This run uses the ASAP7 PDK with modified .lib files. The gates' delay, capacitance and power values were changed, so the results differ from those of the original ASAP7. The other PDK files (.lef, .gds, wire RC) are unchanged.

--- config.mk ---
export PLATFORM = asap7
export DESIGN_NAME = mips_multicycle_ctrl
export DESIGN_NICKNAME = d
export VERILOG_FILES = /design/src/rtl/mips_ctrl_pkg.sv /design/src/rtl/instruction_classifier.sv /design/src/rtl/mips_multicycle_ctrl.sv
export SDC_FILE = /design/constraint.sdc
export NUM_CORES = 1
export LEC_CHECK = 0
export BUFFER_PORTS_ARGS = -buffer_cell BUFx3_ASAP7_75t_R
export CORE_MARGIN = 2
export CORE_UTILIZATION = 35
export CORNER = TC
export DETAILED_ROUTE_END_ITERATION = 6
export GPL_ROUTABILITY_DRIVEN = 0
export MAX_ROUTING_LAYER = M5
export PLACE_DENSITY = 0.68
export SLEW_MARGIN = 10
export SYNTH_ARGS = -nofsm -noshare
export SYNTH_HDL_FRONTEND = slang
export SYNTH_HIERARCHICAL = 1
export SYNTH_MINIMUM_KEEP_SIZE = 0
export SYNTH_SLANG_ARGS = --single-unit
export TC_NLDM_LIB_FILES = /design/modified/asap7sc7p5t_AO_RVT_TT_nldm_211120.lib /design/modified/asap7sc7p5t_INVBUF_RVT_TT_nldm_220122.lib /design/modified/asap7sc7p5t_OA_RVT_TT_nldm_211120.lib /design/modified/asap7sc7p5t_SIMPLE_RVT_TT_nldm_211120.lib /design/modified/asap7sc7p5t_SEQ_RVT_TT_nldm_220123.lib
--- constraint.sdc ---
# times in ps, capacitances in fF
create_clock -name clk -period 310 [get_ports clk]
set_input_delay 62 -clock clk [delete_from_list [all_inputs] [get_ports clk]]
set_output_delay 62 -clock clk [all_outputs]
set_load 5 [all_outputs]
--- src/rtl/mips_ctrl_pkg.sv ---
// Shared types and constants for the multicycle MIPS controller.
//   state_t        : FSM state, encoding is what state_dbg shows
//   instr_class_t  : one bit per instruction class from the classifier
//   ctrl_t         : Moore part of the datapath control word
//   ctrl_decode()  : per-state Moore decode of ctrl_t
package mips_ctrl_pkg;

   typedef enum logic [3:0] {
      StFetch  = 4'd0,
      StDecode = 4'd1,
      StExecR  = 4'd2,
      StExecI  = 4'd3,
      StWbAlu  = 4'd4,
      StAddr   = 4'd5,
      StMem    = 4'd6,
      StWbMem  = 4'd7,
      StBranch = 4'd8,
      StJump   = 4'd9,
      StTrap   = 4'd10
   } state_t;

   // pc_src
   localparam logic [1:0] PcSrcSeq    = 2'd0;
   localparam logic [1:0] PcSrcBranch = 2'd1;
   localparam logic [1:0] PcSrcJump   = 2'd2;
   // alu_src_b
   localparam logic [1:0] AluBRt      = 2'd0;
   localparam logic [1:0] AluBFour    = 2'd1;
   localparam logic [1:0] AluBImm     = 2'd2;
   localparam logic [1:0] AluBImmSh   = 2'd3;
   // alu_op
   localparam logic [1:0] AluOpAdd    = 2'd0;
   localparam logic [1:0] AluOpCmp    = 2'd1;
   localparam logic [1:0] AluOpFunct  = 2'd2;
   localparam logic [1:0] AluOpOpcode = 2'd3;
   // reg_dst
   localparam logic [1:0] RegDstRt    = 2'd0;
   localparam logic [1:0] RegDstRd    = 2'd1;
   localparam logic [1:0] RegDstRa    = 2'd2;

   typedef struct packed {
      logic r;
      logic b1;
      logic j;
      logic b2;
      logic i;
      logic f;
      logic m;
   } instr_class_t;

   typedef struct packed {
      logic       mem_req;
      logic       mem_we;
      logic       iord;
      logic       pc_we;
      logic       branch;
      logic [1:0] pc_src;
      logic [1:0] alu_src_b;
      logic [1:0] alu_op;
      logic       reg_we;
      logic [1:0] reg_dst;
      logic       mem_to_reg;
   } ctrl_t;

   // Moore outputs only; ir_we and the fetch-time pc_we are added by the caller.
   function automatic ctrl_t ctrl_decode(input state_t st, input logic [5:0] op,
                                         input logic is_r);
      ctrl_t c;
      c = '0;
      unique case (st)
         StFetch: begin
            c.mem_req   = 1'b1;
            c.pc_src    = PcSrcSeq;
            c.alu_src_b = AluBFour;
            c.alu_op    = AluOpAdd;
         end
         StDecode: begin
            c.alu_src_b = AluBImmSh;
            c.alu_op    = AluOpAdd;
         end
         StExecR: begin
            c.alu_src_b = AluBRt;
            c.alu_op    = AluOpFunct;
         end
         StExecI: begin
            c.alu_src_b = AluBImm;
            c.alu_op    = AluOpOpcode;
         end
         StWbAlu: begin
            c.reg_we  = 1'b1;
            c.reg_dst = is_r ? RegDstRd : RegDstRt;
         end
         StAddr: begin
            c.alu_src_b = AluBImm;
            c.alu_op    = AluOpAdd;
         end
         StMem: begin
            c.mem_req = 1'b1;
            c.iord    = 1'b1;
            c.mem_we  = op[3];  // 101xxx are stores
         end
         StWbMem: begin
            c.reg_we     = 1'b1;
            c.mem_to_reg = 1'b1;
            c.reg_dst    = RegDstRt;
         end
         StBranch: begin
            c.branch    = 1'b1;
            c.pc_src    = PcSrcBranch;
            c.alu_op    = AluOpCmp;
            c.alu_src_b = AluBRt;
         end
         StJump: begin
            c.pc_we  = 1'b1;
            c.pc_src = PcSrcJump;
            if (op[0]) begin  // jal links into r31
               c.reg_we  = 1'b1;
               c.reg_dst = RegDstRa;
            end
         end
         default: c = '0;
      endcase
      return c;
   endfunction

endpackage

--- src/rtl/instruction_classifier.sv ---
// Classifies a MIPS primary opcode into instruction classes.
//   opcode_i : IR[31:26]
//   class_o  : class bits; all zero for opcodes outside every class
module instruction_classifier
   import mips_ctrl_pkg::*;
(
   input  logic [5:0]   opcode_i,
   output instr_class_t class_o
);

   always_comb begin
      class_o    = '0;
      class_o.r  = (opcode_i == 6'b000000);
      class_o.b1 = (opcode_i == 6'b000001);
      class_o.j  = (opcode_i[5:1] == 5'b00001);
      class_o.b2 = (opcode_i[5:2] == 4'b0001);
      class_o.i  = (opcode_i[5:3] == 3'b001);
      class_o.f  = (opcode_i[5:2] == 4'b0100);
      class_o.m  = (opcode_i[5:4] == 2'b10);
   end

endmodule

--- src/rtl/mips_multicycle_ctrl.sv ---
// Main sequencing FSM for the multicycle MIPS datapath.
//   clk, reset      : clock and asynchronous active-high reset
//   opcode          : IR[31:26], valid from DECODE on
//   mem_ready       : memory completes the pending request this cycle
//   mem_req/mem_we/iord          : memory request, store flag, address select
//   ir_we/pc_we/branch/pc_src    : IR and PC update controls
//   alu_src_b/alu_op             : ALU operand and operation selects
//   reg_we/reg_dst/mem_to_reg    : register file write-back controls
//   illegal/bus_err : sticky trap causes
//   state_dbg       : current state encoding
//   retired         : completed-instruction count (wraps)
module mips_multicycle_ctrl
   import mips_ctrl_pkg::*;
#(
   parameter int unsigned CNT_W       = 32,
   parameter int unsigned MEM_TIMEOUT = 15
) (
   input  logic             clk,
   input  logic             reset,
   input  logic [5:0]       opcode,
   input  logic             mem_ready,
   output logic             mem_req,
   output logic             mem_we,
   output logic             iord,
   output logic             ir_we,
   output logic             pc_we,
   output logic             branch,
   output logic [1:0]       pc_src,
   output logic [1:0]       alu_src_b,
   output logic [1:0]       alu_op,
   output logic             reg_we,
   output logic [1:0]       reg_dst,
   output logic             mem_to_reg,
   output logic             illegal,
   output logic             bus_err,
   output logic [3:0]       state_dbg,
   output logic [CNT_W-1:0] retired
);

   // Wait counter only needs to hold 0 .. MEM_TIMEOUT-1.
   localparam int unsigned WaitW = (MEM_TIMEOUT > 1) ? $clog2(MEM_TIMEOUT) : 1;

   state_t           state_q, state_d;
   logic [WaitW-1:0] wait_q, wait_d;
   logic [CNT_W-1:0] retired_q, retired_d;
   logic             illegal_q, illegal_d;
   logic             bus_err_q, bus_err_d;

   instr_class_t cls;
   ctrl_t        ctrl;
   logic         mem_done;
   logic         timeout;
   logic         retire;

   instruction_classifier u_classifier (
      .opcode_i (opcode),
      .class_o  (cls)
   );

   // Reset forces the decode to zero so an in-flight request drops in the same cycle.
   always_comb begin
      ctrl = '0;
      if (!reset) begin
         ctrl = ctrl_decode(state_q, opcode, cls.r);
      end
   end

   assign mem_done = ctrl.mem_req & mem_ready;
   assign timeout  = ctrl.mem_req & ~mem_ready & (wait_q == WaitW'(MEM_TIMEOUT - 1));

   always_comb begin
      state_d   = state_q;
      wait_d    = '0;
      retire    = 1'b0;
      illegal_d = illegal_q;
      bus_err_d = bus_err_q;
      unique case (state_q)
         StFetch: begin
            if (mem_done) begin
               state_d = StDecode;
            end else if (timeout) begin
               state_d   = StTrap;
               bus_err_d = 1'b1;
            end else begin
               wait_d = wait_q + WaitW'(1);
            end
         end
         StDecode: begin
            if (cls.f) begin
               state_d   = StTrap;
               illegal_d = 1'b1;
            end else if (cls.r) begin
               state_d = StExecR;
            end else if (cls.i) begin
               state_d = StExecI;
            end else if (cls.m) begin
               state_d = StAddr;
            end else if (cls.b1 | cls.b2) begin
               state_d = StBranch;
            end else if (cls.j) begin
               state_d = StJump;
            end else begin
               state_d   = StTrap;
               illegal_d = 1'b1;
            end
         end
         StExecR, StExecI: state_d = StWbAlu;
         StAddr:           state_d = StMem;
         StMem: begin
            if (mem_done) begin
               if (opcode[3]) begin
                  retire  = 1'b1;
                  state_d = StFetch;
               end else begin
                  state_d = StWbMem;
               end
            end else if (timeout) begin
               state_d   = StTrap;
               bus_err_d = 1'b1;
            end else begin
               wait_d = wait_q + WaitW'(1);
            end
         end
         StWbAlu, StWbMem, StBranch, StJump: begin
            retire  = 1'b1;
            state_d = StFetch;
         end
         StTrap:  state_d = StTrap;
         default: state_d = StFetch;
      endcase
      retired_d = retired_q + CNT_W'(retire);
   end

   always_ff @(posedge clk or posedge reset) begin
      if (reset) begin
         state_q   <= StFetch;
         wait_q    <= '0;
         retired_q <= '0;
         illegal_q <= 1'b0;
         bus_err_q <= 1'b0;
      end else begin
         state_q   <= state_d;
         wait_q    <= wait_d;
         retired_q <= retired_d;
         illegal_q <= illegal_d;
         bus_err_q <= bus_err_d;
      end
   end

   assign mem_req    = ctrl.mem_req;
   assign mem_we     = ctrl.mem_we;
   assign iord       = ctrl.iord;
   assign ir_we      = (state_q == StFetch) & mem_done;
   assign pc_we      = ctrl.pc_we | ir_we;
   assign branch     = ctrl.branch;
   assign pc_src     = ctrl.pc_src;
   assign alu_src_b  = ctrl.alu_src_b;
   assign alu_op     = ctrl.alu_op;
   assign reg_we     = ctrl.reg_we;
   assign reg_dst    = ctrl.reg_dst;
   assign mem_to_reg = ctrl.mem_to_reg;
   assign illegal    = illegal_q;
   assign bus_err    = bus_err_q;
   assign state_dbg  = state_q;
   assign retired    = retired_q;

endmodule

--- asap7_excerpts/config.mk ---
# Some lines of asap7/config.mk
# The design's config.mk overrides what is set with ?=.
export DONT_USE_CELLS          = *x1p*_ASAP7* *xp*_ASAP7*
export DONT_USE_CELLS          += SDF* ICG*
export IO_PLACER_H             ?= M4
export IO_PLACER_V             ?= M5
export PLACE_DENSITY ?= 0.60
export MIN_ROUTING_LAYER       ?= M2
export MIN_CLK_ROUTING_LAYER   ?= M4
export MAX_ROUTING_LAYER       ?= M7
--- asap7_excerpts/tech.lef ---
# Some lines of asap7/lef/asap7_tech_1x_201209.lef
LAYER M2
  TYPE ROUTING ;
  DIRECTION HORIZONTAL ;
  WIDTH 0.018 ;
  PITCH 0.045 0.036 ;
END M2
LAYER M3
  TYPE ROUTING ;
  DIRECTION VERTICAL ;
  PITCH 0.036 ;
  WIDTH 0.018 ;
END M3
LAYER M4
  TYPE ROUTING ;
  DIRECTION HORIZONTAL ;
  PITCH 0.048 ;
  WIDTH 0.024 ;
END M4
LAYER M5
  TYPE ROUTING ;
  DIRECTION VERTICAL ;
  PITCH 0.048 ;
  WIDTH 0.024 ;
END M5
LAYER M6
  TYPE ROUTING ;
  DIRECTION HORIZONTAL ;
  PITCH 0.064 ;
  WIDTH 0.032 ;
END M6
LAYER M7
  TYPE ROUTING ;
  DIRECTION VERTICAL ;
  PITCH 0.064 ;
  WIDTH 0.032 ;
  TYPE ROUTING ;
  DIRECTION VERTICAL ;
END M7
# Some lines of asap7/lef/asap7sc7p5t_28_R_1x_220121a.lef
SITE asap7sc7p5t
  CLASS CORE ;
  SIZE 0.054 BY 0.270 ;
END asap7sc7p5t
--- asap7_excerpts/setRC.tcl ---
# Some lines of asap7/setRC.tcl
# Resistance in kohm and capacitance in fF, per um of wire. Final timing uses extracted values instead.
set_layer_rc -layer M2 -resistance 4.62311E-02 -capacitance 1.84542E-01
set_layer_rc -layer M3 -resistance 3.63251E-02 -capacitance 1.53955E-01
set_layer_rc -layer M4 -resistance 2.03083E-02 -capacitance 1.89434E-01
set_layer_rc -layer M5 -resistance 1.93005E-02 -capacitance 1.71593E-01
set_layer_rc -layer M6 -resistance 1.18619E-02 -capacitance 1.76146E-01
set_layer_rc -layer M7 -resistance 1.25311E-02 -capacitance 1.47030E-01
set_wire_rc -signal -resistance 3.23151E-02 -capacitance 1.73323E-01
set_wire_rc -clock -resistance 5.13971E-02 -capacitance 1.44549E-01
--- asap7_excerpts/modified/cells.lib ---
/* modified .lib (not the original values) */
/* Excerpt of the modified library that the flow read. It holds, for a selection of cell families,
   the type with the most instances after synthesis (run 1). It also covers part of the worst setup
   path after synthesis (run 1). Some of that path's arcs have their delay table, with only the
   index points near the path's slews and loads. The other tables are samples, cut to their first
   index points. All files have the units and conditions of the first. Everything else is left out.
   */
/* /design/modified/asap7sc7p5t_AO_RVT_TT_nldm_211120.lib (modified) */
library (asap7sc7p5t_AO_RVT_TT_nldm_211120) {
  delay_model : table_lookup;
  capacitive_load_unit (1,ff);
  leakage_power_unit : "1pW";
  time_unit : "1ps";
  voltage_unit : "1V";
  nom_voltage : 0.7;
  lu_table_template (delay_template_7x7_x1) {
    variable_1 : input_net_transition;
    variable_2 : total_output_net_capacitance;
  }
  cell (AO21x1_ASAP7_75t_R) {
    area : 0.08748;
    leakage_power () {
      value : 81.2931;
    }
    pin (Y) {
      direction : output;
      function : "(A1 * A2) + (B)";
      timing () {
        related_pin : "A1";
        timing_sense : positive_unate;
        timing_type : combinational;
        cell_rise (delay_template_7x7_x1) {
          index_1 ("5, 10");
          index_2 ("0.72, 1.44");
          values ( \
            "11.9482, 14.2934", \
            "12.7422, 15.0862" \
          );
        }
      }
    }
    pin (A1) {
      direction : input;
      capacitance : 0.467061;
    }
    pin (A2) {
      direction : input;
      capacitance : 0.478817;
    }
    pin (B) {
      direction : input;
      capacitance : 0.479419;
    }
  }
}
/* /design/modified/asap7sc7p5t_INVBUF_RVT_TT_nldm_220122.lib (modified) */
library (asap7sc7p5t_INVBUF_RVT_TT_nldm_211120) {
  lu_table_template (delay_template_7x7_x1) {
    variable_1 : input_net_transition;
    variable_2 : total_output_net_capacitance;
  }
  power_lut_template (power_template_7x7_x1) {
    variable_1 : input_transition_time;
    variable_2 : total_output_net_capacitance;
  }
  cell (BUFx2_ASAP7_75t_R) {
    area : 0.0729;
    leakage_power () {
      value : 107.777;
    }
    pin (Y) {
      direction : output;
      function : "A";
      timing () {
        related_pin : "A";
        timing_sense : positive_unate;
        timing_type : combinational;
        cell_rise (delay_template_7x7_x1) {
          index_1 ("10, 20");
          index_2 ("1.44, 2.88, 5.76");
          values ( \
            "20.4533, 24.0012, 30.6514", \
            "23.9843, 27.5562, 34.0579" \
          );
        }
      }
    }
    pin (A) {
      direction : input;
      capacitance : 0.667849;
    }
  }
  cell (INVx1_ASAP7_75t_R) {
    area : 0.04374;
    leakage_power () {
      value : 28.6489;
    }
    pin (Y) {
      direction : output;
      function : "!A";
      timing () {
        related_pin : "A";
        timing_sense : negative_unate;
        timing_type : combinational;
        cell_rise (delay_template_7x7_x1) {
          index_1 ("5, 10");
          index_2 ("23.04, 46.08");
          values ( \
            "77.019, 150.531", \
            "78.3869, 151.896" \
          );
        }
      }
      internal_power () {
        related_pin : "A";
        rise_power (power_template_7x7_x1) {
          index_1 ("5, 10, 20");
          index_2 ("0.72, 1.44");
          values ( \
            "0.0875347, 0.089825", \
            "0.0836906, 0.0858514", \
            "0.0823428, 0.0837086" \
          );
        }
      }
    }
    pin (A) {
      direction : input;
      capacitance : 0.706718;
    }
  }
}
/* /design/modified/asap7sc7p5t_OA_RVT_TT_nldm_211120.lib (modified) */
library (asap7sc7p5t_OA_RVT_TT_nldm_211120) {
  lu_table_template (delay_template_7x7_x1) {
    variable_1 : input_net_transition;
    variable_2 : total_output_net_capacitance;
  }
  cell (OAI21x1_ASAP7_75t_R) {
    area : 0.11664;
    leakage_power () {
      value : 121.874;
    }
    pin (Y) {
      direction : output;
      function : "(!A1 * !A2) + (!B)";
      timing () {
        related_pin : "A1";
        timing_sense : negative_unate;
        timing_type : combinational;
        cell_rise (delay_template_7x7_x1) {
          index_1 ("5, 10");
          index_2 ("0.72, 1.44, 2.88");
          values ( \
            "8.47191, 10.8087, 15.4465", \
            "9.71585, 12.0761, 16.7432" \
          );
        }
      }
    }
    pin (A1) {
      direction : input;
      capacitance : 0.923292;
    }
    pin (A2) {
      direction : input;
      capacitance : 0.790573;
    }
    pin (B) {
      direction : input;
      capacitance : 1.03807;
    }
  }
}
/* /design/modified/asap7sc7p5t_SIMPLE_RVT_TT_nldm_211120.lib (modified) */
library (asap7sc7p5t_SIMPLE_RVT_TT_nldm_211120) {
  lu_table_template (delay_template_7x7_x1) {
    variable_1 : input_net_transition;
    variable_2 : total_output_net_capacitance;
  }
  power_lut_template (power_template_7x7_x1) {
    variable_1 : input_transition_time;
    variable_2 : total_output_net_capacitance;
  }
  cell (AND3x1_ASAP7_75t_R) {
    area : 0.08748;
    leakage_power () {
      value : 80.608;
    }
    pin (Y) {
      direction : output;
      function : "(A * B * C)";
      timing () {
        related_pin : "B";
        timing_sense : positive_unate;
        timing_type : combinational;
        cell_rise (delay_template_7x7_x1) {
          index_1 ("160, 320");
          index_2 ("5.76, 11.52");
          values ( \
            "65.0539, 87.5368", \
            "76.8667, 99.2436" \
          );
        }
      }
    }
    pin (A) {
      direction : input;
      capacitance : 0.690013;
    }
    pin (B) {
      direction : input;
      capacitance : 0.647028;
    }
    pin (C) {
      direction : input;
      capacitance : 0.646179;
    }
  }
  cell (NAND2x1_ASAP7_75t_R) {
    area : 0.08748;
    leakage_power () {
      value : 80.2872;
    }
    pin (Y) {
      direction : output;
      function : "(!A) + (!B)";
      timing () {
        related_pin : "A";
        timing_sense : negative_unate;
        timing_type : combinational;
        cell_rise (delay_template_7x7_x1) {
          index_1 ("5, 10, 20");
          index_2 ("0.72, 1.44, 2.88");
          values ( \
            "9.75447, 12.5408, 17.9754", \
            "11.3669, 14.2448, 19.6612", \
            "14.8057, 17.6292, 23.1128" \
          );
        }
      }
    }
    pin (A) {
      direction : input;
      capacitance : 0.940674;
    }
    pin (B) {
      direction : input;
      capacitance : 0.940814;
    }
  }
  cell (NOR2x1_ASAP7_75t_R) {
    area : 0.08748;
    leakage_power () {
      value : 79.6009;
    }
    pin (Y) {
      direction : output;
      function : "(!A * !B)";
      timing () {
        related_pin : "A";
        timing_sense : negative_unate;
        timing_type : combinational;
        cell_rise (delay_template_7x7_x1) {
          index_1 ("5, 10");
          index_2 ("0.72, 1.44");
          values ( \
            "6.55228, 8.53302", \
            "7.6138, 9.61018" \
          );
        }
      }
    }
    pin (A) {
      direction : input;
      capacitance : 1.13154;
    }
    pin (B) {
      direction : input;
      capacitance : 1.14941;
    }
  }
  cell (OR2x2_ASAP7_75t_R) {
    area : 0.08748;
    pin (Y) {
      direction : output;
      function : "(A) + (B)";
      timing () {
        related_pin : "B";
        timing_sense : positive_unate;
        timing_type : combinational;
        cell_rise (delay_template_7x7_x1) {
          index_1 ("40, 80, 160");
          index_2 ("1.44, 2.88");
          values ( \
            "32.2128, 36.0972", \
            "40.8347, 44.8677", \
            "52.4513, 56.787" \
          );
        }
      }
    }
    pin (A) {
      direction : input;
      capacitance : 0.415508;
    }
    pin (B) {
      direction : input;
      capacitance : 0.427026;
    }
  }
  cell (OR3x1_ASAP7_75t_R) {
    area : 0.08748;
    leakage_power () {
      value : 75.0777;
    }
    pin (Y) {
      direction : output;
      function : "(A) + (B) + (C)";
    }
    pin (A) {
      direction : input;
      capacitance : 0.485037;
    }
    pin (B) {
      direction : input;
      capacitance : 0.453511;
    }
    pin (C) {
      direction : input;
      capacitance : 0.453745;
    }
  }
  cell (TIEHIx1_ASAP7_75t_R) {
    area : 0.04374;
    leakage_power () {
      value : 0.517331;
    }
    pin (H) {
      direction : output;
      function : "1";
    }
  }
  cell (XNOR2x2_ASAP7_75t_R) {
    area : 0.16038;
    leakage_power () {
      value : 222.345;
    }
    pin (Y) {
      direction : output;
      function : "(A * B) + (!A * !B)";
      timing () {
        related_pin : "A";
        timing_sense : positive_unate;
        timing_type : combinational;
        when : "B";
        cell_rise (delay_template_7x7_x1) {
          index_1 ("5, 10, 20");
          index_2 ("1.44, 2.88, 5.76");
          values ( \
            "16.0878, 18.8028, 23.4654", \
            "16.936, 19.6507, 24.3142", \
            "18.5876, 21.2933, 25.9394" \
          );
        }
      }
      internal_power () {
        related_pin : "B";
        when : "!A";
        rise_power (power_template_7x7_x1) {
          index_1 ("5, 10");
          index_2 ("1.44, 2.88, 5.76");
          values ( \
            "0.475, 0.482603, 0.490074", \
            "0.47116, 0.478448, 0.485645" \
          );
        }
      }
    }
    pin (A) {
      direction : input;
      capacitance : 1.14773;
    }
    pin (B) {
      direction : input;
      capacitance : 1.10961;
    }
  }
}
/* /design/modified/asap7sc7p5t_SEQ_RVT_TT_nldm_220123.lib (modified) */
library (asap7sc7p5t_SEQ_RVT_TT_nldm_220123) {
  lu_table_template (delay_template_7x7) {
    variable_1 : input_net_transition;
    variable_2 : total_output_net_capacitance;
  }
  power_lut_template (passive_power_template_7x1) {
    variable_1 : input_transition_time;
  }
  cell (DFFASRHQNx1_ASAP7_75t_R) {
    area : 0.37908;
    leakage_power () {
      value : 285.669;
    }
    pin (QN) {
      direction : output;
      function : "IQN";
      timing () {
        related_pin : "CLK";
        timing_sense : non_unate;
        timing_type : rising_edge;
        cell_rise (delay_template_7x7) {
          index_1 ("5, 10");
          index_2 ("0.72, 1.44");
          values ( \
            "45.1317, 49.6959", \
            "46.6494, 51.2121" \
          );
        }
      }
    }
    pin (CLK) {
      direction : input;
      capacitance : 0.384206;
      internal_power () {
        when : "(!D * !RESETN * !SETN * !QN)";
        rise_power (passive_power_template_7x1) {
          index_1 ("5, 10");
          values ( \
            "0.253663, 0.250903" \
          );
        }
      }
    }
    pin (D) {
      direction : input;
      capacitance : 0.466194;
    }
    pin (RESETN) {
      direction : input;
      capacitance : 0.614026;
    }
    pin (SETN) {
      direction : input;
      capacitance : 0.895944;
    }
    ff (IQN,IQNN) {
      clear : "!SETN";
      clocked_on : "CLK";
      next_state : "!D";
      preset : "!RESETN";
    }
  }
}
(results with the modified .lib)
* Cells and area after synthesis (run 1), for the excerpt's cell types *
instances and area
  cell type         count  area of all instances (um^2)
  INVx1             59     2.581
  DFFASRHQNx1       42     15.921
  OR3x1             29     2.537
  XNOR2x2           27     4.330
  AND3x1            10     0.875
  OR2x2             9      0.787
  BUFx2             9      0.656
  NAND2x1           7      0.612
  NOR2x1            7      0.612
  OAI21x1           5      0.583
  AO21x1            3      0.262
  TIEHIx1           1      0.044
  other types (17)  70     7.946
  total             278    37.748

* Cell delays on the worst setup path before layout (run 1) *
OpenSTA, ideal clock, no wires.

launch
  kind = input to output
  input arrival = 62.0 ps

arcs
  cell type  timing arc  edge in and out  slew at the input (ps)  fanout  output load (fF)  cell delay (ps)
  INVx1      A -> Y      fall -> rise     0.0                     47      29.16             95.2
  AND3x1     B -> Y      rise -> rise     207.1                   3       6.04              69.6
  OR2x2      B -> Y      rise -> rise     57.9                    1       0.67              33.9
  BUFx2      A -> Y      rise -> rise     10.8                    1       5.00              29.2

end of the path
  arrival = 289.9 ps
  required time = 248.0 ps
  setup slack = -41.9 ps

(results with the modified .lib)
==> flow_summary.ini, run 1 <==
[clock_tree]
ctsLongestPathBuffers = 2
h-tree-depth = 2
cts_root_buffer = BUFx2
cts_buffers = 5
cts_tree = built
cts.reportedPaths.clkPinSlew_ps = 45
clock_sinks = 42
clock_latency_ps = 64

[global_routing]
grt_max_degree = 31
grt_util_all_layers_pct = 6.43
grt_overflow_total = 0
grt_pass1_vias = 2763
grt_first_pass_wirelength_um = 1370

[finish]
final_cell_mix = BUFx3 (83), INVx1 (56), DFFASRHQNx1 (42), TIEHIx1 (42), OR3x1 (29)
drive_gt1_share_pct = 41.9
fin_nets = 426
final_common_cell = BUFx3
final_util_pct = 51.1
stdcell_count = 492
area_growth_pct = 39.5
diodes = 0

[yosys]
netlist_instances = 278
ys_seq_area_share_pct = 42.2
syn_area_um2 = 37.7
ys.warnings.count = 33
ys_ff_latch = 42
yosysUniqueCellTypes = 29
syn_area_per_cell_um2 = 0.136

[critical_path]
crit_arrival_ps = 279
path_class = reg2out
ff2ff_setup_slack_ps = -0.2
r2r_start = state_dbg[1]$_DFF_PP0_
path_cells = BUFx3 > NAND2x2 > OR2x2 > INVx2 > AND3x4 > OR2x2 > BUFx6f
reg2reg_to = retired[26]$_DFF_PP0_
crit_path_end_kind = output port
reg2reg_depth = 8
crit_path_max_incr_delay_ps = 61
cp_num_buf_inv = 3
path_delay_family = simple AND/OR/NAND/NOR gates
crit_slowest_cell = DFFASRHQNx1
cp_common_cell = OR2x2
worstPathRequired_ps = 248
critPathLaunchType = register
crit_path_max_fanout = 3

[sta]
worst_slack_ps = -30.7
slew_headroom_pct = 72.6
rsz0062_at_grt = yes
hold_violations = 0
slew_viol_final = 0
finalSetupViolCount = 16
finalCritPeriodShare_pct = 110
layout_min_cycle_time_ps = 341
max_freq_mhz = 2930
tightest_slew_ps = 87.6
whs_ps = 14.1
fin_skew_ps = 10.6

[drt]
wl_um = 914
firstDrtPassIters = 4
vias = 3020
drt_iter0_markers = 55
drc = 0
vias_per_cell = 6.14
antenna_left = 0
wl_per_cell_um = 1.86

[worst_hold_path]
hp-class = in2async

[placement]
hpwl_um = 677
dp_cells = 464
portBuffers = 62

[power]
power.total_mw = 0.706
peakVddDrop_v = 0.00296
p_per_area_nw_per_um2 = 13400
leakagePower_nw = 42.3

[die]
dieHeight_um = 14.4
core_area_um2 = 103
ioPinCount = 63
dieArea_um2 = 207
row_count = 37
die_x_um = 14.4
start_util_pct = 36.6

[outcome]
status = finished with violations
violations = setup timing

[job]
maxCapViolations = 0
through the flow:
step	area, um2	setup TNS [ps]	setup slack, ps
after global routing	52.6	-448	-40.8
after CTS	51.1	-282	-30.4
after detailed placement	48.1	0	5.02
after floorplan	39.6	0	4.88
final	52.6	-267	-30.7
after global placement	48.1	0	7.80
registers in the layout, indices dropped and copies added (netlist names):
register,cells
retired,32
state_dbg,4
wait_q,4
bus_err,1
illegal,1
what timing repair did:
action	in CTS	in global routing
setup endpoints to repair	15	32
pin swaps	11	14
setup buffers	11	6
hold buffers	0	0
gates resized for setup	26	5
cloned	0	3
synth_stat cells:
library cell	n	area [um2]
NOR2x2	1	0.146
OR4x1	24	2.45
AND4x2	1	0.117
AND2x2	9	0.787
XNOR2x2	27	4.33
OR3x2	1	0.102
BUFx3	1	0.0875
AO21x1	3	0.262
NOR2x1	7	0.612
TIEHIx1	1	0.0437
XNOR2x1	2	0.350
AO31x2	2	0.467
DFFASRHQNx1	42	15.9
INVx2	1	0.0583
OA21x2	3	0.306
OAI21x1	5	0.583
AOI211x1	1	0.175
OR3x1	29	2.54
XOR2x2	4	0.642
AND4x1	5	0.510
AND3x1	10	0.875
OR4x2	2	0.233
NAND2x1	7	0.612
AOI21x1	2	0.233
AND5x1	4	0.467
BUFx2	9	0.656
INVx1	59	2.58
OR5x1	7	0.816
OR2x2	9	0.787
worst register-to-register path, delay by kind of cell (launching register included):
family / cells / stage delay [ps]
AO/OA/AOI/OAI: 1 / 21
XOR/XNOR: 2 / 41
buffers and inverters: 3 / 83
flip-flops: 1 / 61
AND/OR/NAND/NOR: 2 / 88
where the power goes:
part	switching, mW	internal (mW)
combinational	0.217	0.199
sequential	0.0273	0.168
clock	0.0500	0.0446
total	0.294	0.411
metal layers:
layer	vias to the layer above	GRT usage (%)	routed length (um)	share of wire, %
M7	-	-	0	0
M6	0	-	0	0
M5	0	1.21	21	2.3
M4	27	2.89	120	13
M3	188	9.88	443	48
M2	1646	10.1	328	36
M1	1159	-	-	-
area by class of cell:
type | instances | area (um2)
fillers | 532 | 50.4
multi-input cells | 168 | 19.4
flip-flops and latches | 42 | 15.9
repair buffers | 98 | 9.80
inverters | 60 | 2.70
well taps | 74 | 2.16
tie cells | 42 | 1.84
clock buffers | 7 | 0.773
clock inverters | 1 | 0.0729
worst max path at each step:
stage / from / to / slack, ps / cells past startpoint
final: state_dbg[1]$_DFF_PP0_ / pc_we / -31 / 7
after global routing: state_dbg[2]$_DFF_PP0_ / pc_we / -41 / 7
after CTS: state_dbg[1]$_DFF_PP0_ / pc_we / -30 / 7
after detailed placement: retired[12]$_DFF_PP0_ / retired[27]$_DFF_PP0_ / 5 / 5
after global placement: retired[12]$_DFF_PP0_ / retired[27]$_DFF_PP0_ / 8 / 5
after floorplan: retired[8]$_DFF_PP0_ / retired[27]$_DFF_PP0_ / 5 / 5
logic make-up (layout without fill, tap and decap cells):
kind of cell	after synthesis	after routing	share of synthesized area [%]
AO/OA/AOI/OAI	16	19	5.37
XOR/XNOR	33	33	14.1
buffers and inverters	70	166	8.96
flip-flops	42	42	42.2
other	1	42	0.116
AND/OR/NAND/NOR	116	116	29.3
No activity file was read; power rests on OpenSTA's default activity.
==> run 2: changes to the inputs <==
- CORE_ASPECT_RATIO: unset -> 0.9
(results with the modified .lib)
==> flow_summary.ini, run 2 (synthesized netlist as in run 1, its figures left out) <==
[placement]
portBuffers = 62
pre_cts_slack_ps = 3.49
hpwl_um = 691

[power]
leakagePower_nw = 40.7
p_seq_share_pct = 28.8
clock_power_share_pct = 13.8
p_per_area_nw_per_um2 = 13200
pwr-share-comb_pct = 57.4
internal-power_mw = 0.393
p_sw_mw = 0.288
power.total_mw = 0.682
peakVddDrop_v = 0.00380
switching_share_pct = 42.3

[outcome]
status = finished with violations
violations = setup timing

[clock_tree]
ctsLongestPathBuffers = 2
hold_buffers = 0
clock_latency_ps = 62
cts.reportedPaths.clkPinSlew_ps = 24
h-tree-depth = 2
cts_buffers = 5
clock_sinks = 42
cts_tree = built
cts_root_buffer = BUFx4

[finish]
final_util_pct = 50.4
area_growth_pct = 36.8
largest_register_ffs = 32
final_cell_mix = BUFx3 (80), INVx1 (57), DFFASRHQNx1 (42), TIEHIx1 (42), OR3x1 (29)
nFillCells = 537
diodes = 0
final_common_cell = BUFx3
drive_gt1_share_pct = 41.1
fin_nets = 422

[die]
dieArea_um2 = 207
core_area_um2 = 103
die_x_um = 14.9
dieHeight_um = 13.9
ioPinCount = 63
start_util_pct = 36.8
row_count = 35

[critical_path]
path_cells = BUFx6f > NAND2x2 > OR2x2 > INVx2 > AND3x4 > OR2x2 > BUFx6f
critPathLaunchType = register
crit_path_max_incr_delay_ps = 60
path_class = reg2out
path_delay_family = simple AND/OR/NAND/NOR gates
cp_num_buf_inv = 3
worstPathRequired_ps = 248
crit_arrival_ps = 273
crit_path_end_kind = output port
crit_path_max_fanout = 3
ff2ff_setup_slack_ps = -6
crit_slowest_cell = DFFASRHQNx1

[sta]
finalSetupViolCount = 14
tightest_slew_ps = 105
slew_viol_final = 0
layout_min_cycle_time_ps = 335
worst_slack_ps = -25.0
final.setup.tns_ps = -153
finalCritPeriodShare_pct = 108
fin_skew_ps = 4.52
hold_violations = 0
max_freq_mhz = 2990
rsz0062_at_grt = yes
slew_headroom_pct = 67.3

[worst_hold_path]
hp-class = in2async

[drt]
drc = 0
wl_per_cell_um = 1.91
antenna_left = 0
drt_iter0_markers = 102
vias = 2988
vias_per_cell = 6.17
wl_um = 924
firstDrtPassIters = 3

[job]
maxCapViolations = 0

[global_routing]
grt_pass1_vias = 2782
grt_max_degree = 35
grt_util_all_layers_pct = 6.66
grt_overflow_total = 0
grt_first_pass_wirelength_um = 1410
run 2: cell types whose count changed in the layout (fill, tap and decap cells not counted):
cell | before | now
BUFx10 | 2 | 0
BUFx12f | 3 | 0
BUFx2 | 5 | 2
BUFx3 | 83 | 80
BUFx4 | 0 | 5
BUFx6f | 12 | 13
BUFx8 | 0 | 1
INVx1 | 56 | 57
INVx3 | 2 | 1
run 2: final cells by class:
cell class | instances | area [um2] | share of cell area, %
timing repair buffer | 94 | 8.97 | 17.4
sequential | 42 | 15.9 | 30.8
clock inverter | 1 | 0.0729 | 0.141
tap | 70 | 2.04 | 3.95
tie | 42 | 1.84 | 3.56
clock buffer | 7 | 0.758 | 1.47
inverter | 60 | 2.67 | 5.17
multi-input combinational | 168 | 19.4 | 37.5
run 2: final timing paths:
| path | start | endpoint | depth (start not counted) |
|---|---|---|---|
| setup / recovery | state_dbg[1]$_DFF_PP0_ | pc_we | 7 |
| hold / removal | reset | wait_q[3]$_DFF_PP0_ | 2 |
| setup reg to reg | state_dbg[1]$_DFF_PP0_ | retired[26]$_DFF_PP0_ | 8 |
| hold reg to reg | bus_err$_DFFE_PP0P_ | bus_err$_DFFE_PP0P_ | 1 |
| max in group asynchronous | reset | retired[30]$_DFF_PP0_ | 3 |
| min in group clk | bus_err$_DFFE_PP0P_ | bus_err$_DFFE_PP0P_ | 1 |
run 2: metal layers:
| layer | global-route usage [%] | wire length (um) | vias up |
|---|---|---|---|
| M1 | - | - | 1151 |
| M2 | 10.5 | 324 | 1605 |
| M3 | 10.0 | 446 | 201 |
| M4 | 3.30 | 127 | 31 |
| M5 | 1.27 | 25 | 0 |
| M6 | - | 0 | 0 |
| M7 | - | 0 | - |
run 2: repair_timing:
action / 4_1_cts / 5_1_grt
gates resized for setup: 10 / 10
setup endpoints to repair: 9 / 34
gates cloned: 0 / 4
setup buffers: 5 / 7
pin swaps: 8 / 14
run 2: per-stage QoR:
stage | instances | area (um2) | hold slack [ps]
after detailed placement | 460 | 48.1 | 49.4
after global placement | 460 | 48.1 | 49.4
after global routing | 484 | 51.7 | 16.1
after CTS | 473 | 49.8 | 14.7
final | 484 | 51.7 | 17.8
after floorplan | 319 | 39.6 | 47.5
run 2: power groups by stage:
stage	registers, mW	clock network, mW	logic, mW
3_5_place_dp	0.200	0	0.336
2_1_floorplan	0.198	0	0.242
5_1_grt	0.199	0.101	0.409
4_1_cts	0.196	0.0952	0.358
6_report	0.196	0.0944	0.391
3_3_place_gp	0.199	0	0.333
